==> src/rtl/genvar_lane_tx.sv <==
// Parallel-to-serial lane transmitter: captures a LANES-wide word into per-lane
// registers, then streams the lanes out one beat at a time with a constant bias added.
module genvar_lane_tx #(
  parameter  int LANES = 2,
  parameter  int WIDTH = 32,
  parameter  int BIAS  = 0,
  localparam int IW    = (LANES > 1) ? $clog2(LANES) : 1
) (
  input  logic                   clk,
  input  logic                   rst,
  input  logic                   in_valid,
  output logic                   in_ready,
  input  logic [LANES*WIDTH-1:0] in_data,
  output logic                   out_valid,
  input  logic                   out_ready,
  output logic [WIDTH-1:0]       out_data,
  output logic [IW-1:0]          out_lane,
  output logic                   out_last
);

  typedef enum logic {S_IDLE, S_SEND} state_t;

  localparam logic [IW-1:0]    LAST_IDX = IW'(LANES - 1);
  localparam logic [WIDTH-1:0] BIAS_W   = WIDTH'(BIAS);

  state_t                 r_state;
  state_t                 w_state_next;
  logic [IW-1:0]          r_idx;
  logic [IW-1:0]          w_idx_next;
  logic [LANES*WIDTH-1:0] w_lanes;
  logic [WIDTH-1:0]       w_sel;
  logic                   w_accept;
  logic                   w_is_last;

  assign w_accept  = (r_state == S_IDLE) && in_valid;
  assign w_is_last = (r_idx == LAST_IDX);

  // Each lane owns its register; they only load on the accept edge of IDLE.
  genvar gi;
  generate
    for (gi = 0; gi < LANES; gi++) begin : g_lane
      logic [WIDTH-1:0] r_val;

      always_ff @(posedge clk) begin
        if (rst) begin
          r_val <= '0;
        end else if (w_accept) begin
          r_val <= in_data[gi*WIDTH +: WIDTH];
        end
      end

      assign w_lanes[gi*WIDTH +: WIDTH] = r_val;
    end
  endgenerate

  always_comb begin
    w_sel = '0;
    for (int i = 0; i < LANES; i++) begin
      if (r_idx == IW'(i)) begin
        w_sel = w_lanes[i*WIDTH +: WIDTH];
      end
    end
  end

  always_ff @(posedge clk) begin
    if (rst) begin
      r_state <= S_IDLE;
      r_idx   <= '0;
    end else begin
      r_state <= w_state_next;
      r_idx   <= w_idx_next;
    end
  end

  always_comb begin
    w_state_next = r_state;
    w_idx_next   = r_idx;
    case (r_state)
      S_IDLE: begin
        if (in_valid) begin
          w_state_next = S_SEND;
          w_idx_next   = '0;
        end
      end
      S_SEND: begin
        if (out_ready) begin
          if (w_is_last) begin
            w_state_next = S_IDLE;
            w_idx_next   = '0;
          end else begin
            w_idx_next = r_idx + IW'(1);
          end
        end
      end
      default: begin
        w_state_next = S_IDLE;
        w_idx_next   = '0;
      end
    endcase
  end

  // Outputs depend only on registered state; beat fields read as zero when idle.
  assign in_ready  = (r_state == S_IDLE);
  assign out_valid = (r_state == S_SEND);
  assign out_data  = out_valid ? (w_sel + BIAS_W) : '0;
  assign out_lane  = out_valid ? r_idx : '0;
  assign out_last  = out_valid & w_is_last;

endmodule

==> config.mk <==
export PLATFORM = asap7
export DESIGN_NAME = genvar_lane_tx
export DESIGN_NICKNAME = d
export VERILOG_FILES = /design/src/rtl/genvar_lane_tx.sv
export SDC_FILE = /design/constraint.sdc
export NUM_CORES = 1
export LEC_CHECK = 0
export BUFFER_PORTS_ARGS = -buffer_cell BUFx2_ASAP7_75t_R
export CAP_MARGIN = 5
export CORE_ASPECT_RATIO = 0.8
export CORE_MARGIN = 2
export CORE_UTILIZATION = 35
export CORNER = WC
export CTS_CLUSTER_DIAMETER = 5
export DETAILED_ROUTE_END_ITERATION = 16
export SYNTH_ARGS = -nofsm -noshare
export SYNTH_HDL_FRONTEND = slang
export SYNTH_SLANG_ARGS = --single-unit
==> constraint.sdc <==
# times in ps, capacitances in fF
create_clock -name clk -period 490 [get_ports clk]
set_input_delay 98 -clock clk [delete_from_list [all_inputs] [get_ports clk]]
set_output_delay 98 -clock clk [all_outputs]
set_load 1 [all_outputs]
# Word-level counts from Yosys, hierarchy flattened

Cells that the tools add are included.

Add/subtract/negate cells: 1
Equal/unequal tests: 2
Muxes and demuxes: 11
Bitwise operators: 2
Reduce and logical (&&, ||, !) cells: 2

Operator list:

| kind                                  | count |
|---|---|
| two-way mux 32 bit                    | 2 |
| two-way mux 1 bit                     | 7 |
| != test 2 bit (second input constant) | 2 |
| one-hot mux 1 bit (2 select lines)    | 2 |
| AND reduction 2 bit                   | 1 |
| adder 1 bit (second input constant)   | 1 |
| bitwise AND 1 bit                     | 1 |
| logical AND 1 bit                     | 1 |
| inverter 1 bit                        | 1 |

Bits in registers: 66
Logic and storage cells: 22

# Logic depth before layout (Yosys ltp)

Gate-level depths: netlist (run 1).

Depth in word-level cells: 4
Mapped depth: 6
Mapped depth without buffers: 3

# Worst setup path before layout (run 1)

OpenSTA, ideal clock, no wires.

Kind: register -> output
Start point: register r_state, in the netlist out_valid
End point: output port out_data[0]
Arrival: 303.5 ps
Required time: 392.0 ps
Setup slack: 88.5 ps
Cell stages (with the launch flop): 5
Buffers on the path: 2
Cell sequence: DFFHQNx1 -> INVx1 -> BUFx2 -> OA211x2 -> BUFx2

Word-level cells in the longest chain between the ends: 1

Ends and longest elaborated chain:

| element                | line | RTL |
|---|---|---|
| start, declared        | 26   | `state_t r_state;` |
| start signal, assigned | 70   | `r_state <= w_state_next;` |
| two-way mux 32 bit     | 105  | `assign out_data = out_valid ? (w_sel + BIAS_W) : '0;` |
| end, declared          | 16   | `output logic [WIDTH-1:0] out_data,` |

Every way passes these cells.

# Worst setup path in the final report (run 1)

Start point: register r_idx
End point: output port out_data[21]

Word-level cells in the longest chain between the ends: 2

Ends and longest elaborated chain:

| element                | line | RTL |
|---|---|---|
| start, declared        | 28   | `logic [IW-1:0] r_idx;` |
| start signal, assigned | 71   | `r_idx <= w_idx_next;` |
| two-way mux 32 bit     | 59   | `if (r_idx == IW'(i)) begin` |
| two-way mux 32 bit     | 105  |  |

Every way passes these cells.

==> flow_summary.yaml, run 1 <==
setup_path:
  cp_top_family: "flip-flops"
  endpoint_kind: "output port"
  worstPathCellList: "BUFx10 > NAND2x1 > OA211x2 > BUFx2"
  cp_slowest_cell: "DFFHQNx3"
  startpoint_type: "flop"
  path_buf_inv: 2
  path_class: "flop to output port"
  path_max_fanout: 30
  arrival_ps: 384
  critPathMaxStageDelay_ps: 122
  rrSetupSlack_ps: 87
  worst_ep_required_time_ps: 392
yosys:
  synthCells: 431
  synth_top_cell_by_area: "DFFHQNx1"
  syn_area_um2: 56.1
  ys_warn_count: 1
  synth.top_cell.area_share_pct: 34.3
  synthFlopType: "DFFHQNx1"
  synth_area_leaders: "DFFHQNx1, OA211x2, NAND2x1"
  yosysMostFrequentCell: "OA211x2"
  synth_nets: 499
  ys_ff_latch: 66
  synth_common_cells: "OA211x2, NAND2x1, DFFHQNx1"
  ys_seq_area_share_pct: 34.3
  synthArstFlopShare_pct: 0
  ys_types: 13
  avgSynthCellArea_um2: 0.130
sta:
  finalMaxSlewViolations: 0
  worst_pin_slew_ps: 190
  period_needed_ps: 482
  fmax_mhz: 2070
  finalHoldViolCount: 0
  setup_viol: 0
  setup_ws_ps: 7.66
  skew_ps: 5.64
  finalCritPeriodShare_pct: 98.4
  rsz0062_at_grt: "yes"
  holdWs_ps: 42.4
  relSlewSlack_pct: 40.5
power:
  finalPower_w: 0.000301
  p_leak_nw: 658
  p_per_area_nw_per_um2: 5470
  peakVddDrop_mv: 1.50
run:
  maxCapViolCount: 0
clock_network:
  cts_tree: "built"
  clockRootBuffer: "BUFx4"
  cts-buffers-inserted: 9
  cts_hold_buf: 0
  clk_latency_ps: 91
  clkTransAtPathRegs_ps: 31
  h-tree-depth: 3
  cts.path.max_buffers: 2
  cts_sinks: 66
routing:
  wl_m3_um: 417
  m4_length_um: 152
  wl_m2_um: 437
  wl_per_cell_um: 2.04
  vias_per_cell: 6.22
  top_layer: "M5"
  drt_iter0_markers: 65
  vias: 3240
  drc: 0
  ant_nets: 0
  drt-total-wl_mm: 1.06
  drtPass1Iterations: 4
outcome:
  outcome: "complete, no violations"
global_routing:
  grtUsageTotal_pct: 4.69
  grt_pass1_wl_mm: 1.63
  grt_start_max_net_pins: 40
  grt_pass1_vias: 3135
  grt_overflow: 0
placement:
  gp_congestion: 0.523
  hpwl_um: 797
  io_buffers: 103
  place_area_um2: 53.0
  place_ws_ps: 83.7
finish:
  fin_area_um2: 55.1
  diodes: 0
  nNetsFinal: 502
  final_layout_size_suffix_gt1_share_pct: 54.2
  syn_to_final_growth_pct: -1.87
floorplanning:
  start_util_pct: 36.0
  core_area_um2: 156
  row_count: 41
  die_width_um: 18.2
  ioPinCount: 104
  die_h_um: 15.3
  dieArea_um2: 278
worst_hold_path:
  min_path_type: "input pin to flop"
layout make-up:
cell class / count / area (um^2)
clock buffer: 16 / 1.87
multi-input combinational: 199 / 20.4
inverter: 37 / 1.65
timing repair buffer: 121 / 9.56
fill: 739 / 101
tap: 82 / 2.39
sequential: 66 / 19.3
tightest hold or removal path, delay by kind of cell:
| family | cells | cell delay, ps |
|---|---|---|
| buffers and inverters | 2 | 33 |
| AO/OA/AOI/OAI | 1 | 26 |
kinds of logic after synthesis:
logic type / after synthesis / synth area share, %
AND/OR/NAND/NOR: 99 / 15.5
AO/OA/AOI/OAI: 100 / 20.7
flip-flops: 66 / 34.3
buffers and inverters: 166 / 29.5
path summary, 6_finish.rpt:
path,from,endpoint,depth (start not counted)
setup / recovery,r_idx,out_data[21],4
setup reg to reg,out_valid,g_lane[1].r_val[4],5
hold reg to reg,g_lane[1].r_val[31],g_lane[1].r_val[31],2
hold / removal,rst,out_valid,3
state kept, by name, indices dropped and copies added (netlist names):
name,count
r_idx,1
g_lane.r_val,64
out_valid,1
per-layer routing:
layer / global-route usage [%] / up-vias
M6: 0 / 0
M5: 2.02 / 0
M2: 10.0 / 1668
M3: 7.54 / 184
M1: - / 1335
M4: 3.86 / 53
M7: 0 / -
what timing repair did:
item                       CTS  global route
gates resized for setup      1             1
setup buffers                2             0
setup endpoints to repair   29            14
cells in the final DEF, fill, tap and decap left out:
| cell type | Yosys | layout |
|---|---|---|
| INVx1 | 37 | 35 |
| BUFx2 | 60 | 113 |
| DFFHQNx1 | 66 | 65 |
| INVx2 | 0 | 2 |
| BUFx3 | 5 | 1 |
| NOR2x1 | 2 | 2 |
| DFFHQNx3 | 0 | 1 |
| AO21x1 | 2 | 2 |
| BUFx6f | 56 | 7 |
| NAND2x1 | 96 | 96 |
| BUFx4f | 1 | 1 |
| BUFx5 | 0 | 2 |
| NAND2x2 | 1 | 1 |
| BUFx10 | 0 | 4 |
| OA211x2 | 97 | 97 |
| AO221x1 | 1 | 1 |
| BUFx4 | 0 | 9 |
through the flow:
| stage | TNS [ps] | utilization [%] | std cells |
|---|---|---|---|
| after floorplan | 0 | - | 431 |
| after global placement | 0 | 34.0 | 503 |
| after detailed placement | 0 | 34.0 | 503 |
| after CTS | 0 | 35.3 | 521 |
| after global routing | -73.4 | 35.3 | 521 |
| final | 0 | 35.3 | 521 |
power breakdown:
group	leakage, nW	switching (W)	internal [W]
clock	32.3	0.0000426	0.0000532
sequential	186	0.00000766	0.000138
combinational	439	0.0000256	0.0000338
total	658	0.0000759	0.000225
Note: power is estimated with default switching activity, not from simulation.
==> inputs of run 2 (changes only) <==
Settings changed: BUFFER_PORTS_ARGS -buffer_cell BUFx2_ASAP7_75t_R to unset, DONT_BUFFER_PORTS set to 1.
==> run 2 against run 1 <==
Compared with the run above: via count is 11% lower; utilization down 5.4 points; critical endpoint is now out_data[31]; global-route usage is 0.16 points lower; sequential power is essentially flat; clock power shrank 7.5%; power fell by 6.8%; largest cell class unchanged; hold slack worse by 27 ps; sequential share of layout area grew 6.3 points; wire length fell by 2.3%; critical path depth down 1; worst setup slack better by 16 ps; critical path type unchanged.
==> flow_summary.yaml, run 2 (same netlist as run 1, synthesis figures left out) <==
setup_path:
  r2r-start: "out_valid"
  path_max_fanout: 31
  critPathMaxStageDelay_ps: 128
  worst_ep_required_time_ps: 392
  timing.rr.end: "g_lane[0].r_val[22]"
  endpoint_kind: "output port"
  cp_top_family: "flip-flops"
  r2r_cells: 4
  rrSetupSlack_ps: 94
  arrival_ps: 369
  path_class: "flop to output port"
  worstPathCellList: "BUFx6f > NAND2x1 > OA211x2"
  startpoint_type: "flop"
  cp_slowest_cell: "DFFHQNx3"
  path_buf_inv: 1
floorplanning:
  dieArea_um2: 278
  core_area_um2: 156
  die_h_um: 15.3
  die_width_um: 18.2
  ioPinCount: 104
  start_util_pct: 36.0
  row_count: 41
sta:
  finalCritPeriodShare_pct: 95.2
  skew_ps: 4.91
  fmax_mhz: 2140
  worst_pin_slew_ps: 173
  rsz0062_at_grt: "no"
  relSlewSlack_pct: 46.0
  finalMaxSlewViolations: 0
  setup_viol: 0
  period_needed_ps: 467
  finalHoldViolCount: 0
  fin_tns_setup_ps: 0
power:
  p_per_area_nw_per_um2: 6010
  clockPowerShare_pct: 31.6
  power_frac_comb_pct: 16.4
  p_leak_nw: 512
  seq_power_share_pct: 52.0
  p_int_w: 0.000207
  peakVddDrop_mv: 1.83
  switching_share_pct: 26.0
  switching_power_w: 0.0000730
finish:
  utilization_pct: 29.9
  diodes: 0
  syn_to_final_growth_pct: -16.9
  nNetsFinal: 394
  top_register: "g_lane.r_val"
  layout_commonest_cell: "OA211x2"
  final_layout_size_suffix_gt1_share_pct: 39.1
  layout_common_cells: "OA211x2, NAND2x1, DFFHQNx1, INVx1, BUFx4"
  fin_cells: 412
  largest_register_ffs: 64
routing:
  vias: 2875
  drc: 0
  ant_nets: 0
  wl_per_cell_um: 2.52
  drt_iter0_markers: 58
  vias_per_cell: 6.98
  drt-total-wl_mm: 1.04
  drtPass1Iterations: 3
clock_network:
  clockRootBuffer: "BUFx4"
  cts-buffers-inserted: 9
  cts.path.max_buffers: 2
  cts_sinks: 66
  clk_latency_ps: 90
  h-tree-depth: 3
  cts_tree: "built"
  clkTransAtPathRegs_ps: 31
global_routing:
  grt_pass1_vias: 2744
  grt_pass1_wl_mm: 1.53
  grt_start_max_net_pins: 43
  grtUsageTotal_pct: 4.53
  grt_overflow: 0
run:
  maxCapViolCount: 0
placement:
  place_inst: 392
  hpwl_um: 755
  gp_congestion: 0.533
  io_buffers: 0
worst_hold_path:
  worstHoldStart: "rst"
  hold_end: "out_valid"
  min_path_type: "input pin to flop"
  hold_depth: 2
outcome:
  outcome: "complete, no violations"
## run 2: cell count changes in the layout (fill, tap and decap cells not counted)
cell	change
BUFx2	-106
BUFx6f	-3
BUFx10	-2
BUFx3	+1
DFFHQNx1	-1
DFFHQNx2	+1
INVx1	+1
INVx2	-1
INVx3	+1
## run 2: final cells by class
cell class	count	area, um^2
multi-input cells	199	20.4
repair buffers	13	1.36
inverters	37	1.63
clock buffers	14	1.59
well taps	82	2.39
flip-flops and latches	66	19.3
fillers	707	109
clock inverters	1	0.0729
## run 2: how the worst max path moves through the flow
| stage | slack [ps] | cells after the start | startpoint | to |
|---|---|---|---|---|
| final | 23 | 3 | r_idx | out_data[31] |
| after CTS | 1 | 3 | out_valid | out_data[21] |
| after global placement | 89 | 3 | out_valid | out_data[21] |
| after detailed placement | 84 | 3 | out_valid | out_data[21] |
| after global routing | 2 | 3 | out_valid | out_data[21] |
| after floorplan | 89 | 4 | out_valid | out_data[0] |
## run 2: routing by layer
layer | track usage (%) | wire length [um] | share of wire [%]
M5 | 2.50 | 79 | 7.6
M7 | 0 | 0 | 0
M2 | 8.39 | 360 | 35
M4 | 5.18 | 214 | 21
M6 | 0 | 0 | 0
M3 | 6.85 | 386 | 37
## run 2: metrics by stage
step / power, W / hold WS, ps / setup slack [ps] / instance area [um^2]
floorplan: 0.000222 / 113 / 88.5 / 56.1
global placement: 0.000195 / 115 / 88.9 / 44.6
detailed placement: 0.000196 / 116 / 84.2 / 44.6
CTS: 0.000282 / 11.4 / 0.955 / 46.3
global route: 0.000291 / 8.42 / 1.53 / 46.7
finish: 0.000281 / 15.3 / 23.3 / 46.7
## run 2: timing repair
item                       4_1_cts  5_1_grt
gates cloned                     0        0
gates resized for setup          1        2
setup buffers                    0        5
hold endpoints to repair         0        0
setup endpoints to repair       32       32
hold buffers                     0        0
## run 2: power groups by stage
stage / Combinational, W / Sequential, W / Clock, W
after floorplan: 0.0000731 / 0.000149 / 0
after global placement: 0.0000449 / 0.000150 / 0
after detailed placement: 0.0000454 / 0.000151 / 0
after CTS: 0.0000458 / 0.000146 / 0.0000902
after global routing: 0.0000496 / 0.000146 / 0.0000946
final: 0.0000462 / 0.000146 / 0.0000886
==> inputs of run 3 (changes only) <==
Settings changed: ABC_AREA set to 1, CORE_ASPECT_RATIO 0.8 to unset.
==> run 3 against run 2 <==
Compared with the run above: wire length fell by 2.0%; flip-flop and latch count stayed put; global-route usage increased by 0.16 points; synthesized cell count is 23% lower; hold slack lost 2.5 ps; design area increased by 22%; clock skew rose by 0.51 ps; clock power about the same; power rose by 10%; via count down 2.3%; clock-buffer cell count is the same; critical path type unchanged; highest routed layer unchanged.
==> flow_summary.yaml, run 3 <==
global_routing:
  grtUsagem4_pct: 4.53
  gr-usage-m3_pct: 7.44
  m2_usage_pct: 9.51
  grtUsageTotal_pct: 4.69
  grt_pass1_vias: 2766
  grt-busiest-layer: "M2"
  grt_overflow: 0
  grt_start_max_net_pins: 45
  grt_pass1_wl_mm: 1.60
floorplanning:
  ioPinCount: 104
  row_count: 46
  die_width_um: 16.6
  start_util_pct: 35.8
  core_area_um2: 156
  dieArea_um2: 277
  die_h_um: 16.6
sta:
  finalHoldViolCount: 0
  rsz0062_at_grt: "no"
  fmax_mhz: 2150
  skew_ps: 5.42
  setup_viol: 0
  holdWs_ps: 12.8
  period_needed_ps: 464
  relSlewSlack_pct: 51.3
  fin_tns_setup_ps: 0
  finalCritPeriodShare_pct: 94.8
  worst_pin_slew_ps: 156
  finalMaxSlewViolations: 0
finish:
  final_layout_size_suffix_gt1_share_pct: 48.7
  layout_common_cells: "DFFHQNx1, OAI21x1, NOR2x2, AND2x4, OAI22x1"
  multi_input_area_um2: 31.5
  nNetsFinal: 399
  syn_to_final_growth_pct: 1.87
  layout_commonest_cell: "DFFHQNx1"
  fill_cells: 727
  final-seq-area_um2: 19.2
  top_register: "g_lane.r_val"
  largest_register_ffs: 64
  diodes: 0
yosys:
  avgSynthCellArea_um2: 0.168
  synth.top_cell.area_share_pct: 34.4
  yosysMostFrequentCell: "DFFHQNx1"
  synth_area_leaders: "DFFHQNx1, NOR2x2, AND2x4"
  ys_warn_count: 1
  synth_top_cell_by_area: "DFFHQNx1"
  synthArstFlopShare_pct: 0
  synthCells: 334
  synthFlopType: "DFFHQNx1"
  syn_area_um2: 56.0
  ys_ff_latch: 66
  ys_seq_area_share_pct: 34.4
  ys_types: 19
  synth_common_cells: "DFFHQNx1, OAI21x1, NOR2x2"
  synth_nets: 402
power:
  p_leak_nw: 640
  finalPower_w: 0.000309
  peakVddDrop_mv: 1.29
  p_per_area_nw_per_um2: 5420
routing:
  ant_nets: 0
  drt-total-wl_mm: 1.02
  wl_m3_um: 403
  drc: 0
  drtPass1Iterations: 2
  drt_iter0_markers: 23
  m4_length_um: 163
  wl_m2_um: 392
  vias: 2809
  vias_per_cell: 6.58
  wl_per_cell_um: 2.39
clock_network:
  cts-buffers-inserted: 9
  cts_sinks: 66
  clk_latency_ps: 90
  cts_tree: "built"
  clkTransAtPathRegs_ps: 33
  h-tree-depth: 3
  cts.path.max_buffers: 2
  clockRootBuffer: "BUFx4"
  cts_hold_buf: 0
run:
  maxCapViolCount: 0
worst_hold_path:
  worstHoldStart: "in_data[19]"
  hold_depth: 2
  min_path_type: "input pin to flop"
  hold_end: "g_lane[0].r_val[19]"
setup_path:
  path_class: "flop to output port"
  endpoint_kind: "output port"
  timing.rr.end: "g_lane[1].r_val[23]"
  r2r-start: "out_valid"
  startpoint_type: "flop"
  rrSetupSlack_ps: 119
  r2r_cells: 5
  worst_ep_required_time_ps: 392
  path_max_fanout: 23
  arrival_ps: 366
placement:
  gp_congestion: 0.547
  io_buffers: 0
  hpwl_um: 793
outcome:
  outcome: "complete, no violations"
-- run 3: metrics by stage --
stage	setup WS (ps)	util [%]	cells	instance area, um^2
CTS	19.1	36.5	427	57.1
detailed placement	102	35.4	411	55.3
global route	2.19	36.5	427	57.1
finish	25.6	36.5	427	57.1
global placement	107	35.4	411	55.3
floorplan	101	-	334	56.0
-- run 3: kinds of logic after synthesis --
group / Yosys count / synth area share (%)
simple gates: 137 / 34.2
compound gates: 98 / 22.1
buf+inv: 33 / 9.35
flops: 66 / 34.4
-- run 3: worst max-delay path by stage --
stage | slack [ps] | endpoint | cells past startpoint | startpoint
detailed placement | 102 | out_data[9] | 3 | r_idx
finish | 26 | out_data[30] | 4 | r_idx
global route | 2 | out_data[0] | 4 | r_idx
global placement | 107 | out_data[9] | 4 | out_valid
CTS | 19 | out_data[0] | 4 | r_idx
floorplan | 101 | out_last | 5 | out_valid
-- run 3: power breakdown --
part           total [W]  switching, W  internal [W]
Clock          0.0000885     0.0000428     0.0000457
Sequential      0.000147    0.00000901      0.000138
Combinational  0.0000740     0.0000376     0.0000360
-- run 3: layer usage --
metal	part of all wire (%)	up-vias
M1	-	1095
M2	38	1487
M3	40	171
M4	16	56
M5	5.9	0
M6	0	0
M7	0	-
-- run 3: worst max-delay path, stage by stage (launching register included) --
cell and delay [ps]:
DFFHQNx1 114, INVx1 36, NAND2x2 28, BUFx6f 51, OAI22x1 35
-- run 3: layout make-up --
cell class,instances,share of cell area (%)
multi-input combinational,235,55.3
sequential,66,33.7
tap,92,4.70
timing repair buffer,14,2.84
clock buffer,14,2.79
inverter,5,0.562
clock inverter,1,0.128
-- run 3: repair_timing --
| action | in CTS | in global routing |
|---|---|---|
| gates resized for setup | 0 | 0 |
| setup buffers | 1 | 0 |
| endpoints found under the hold margin | 0 | 0 |
| endpoints found under the setup margin | 14 | 0 |
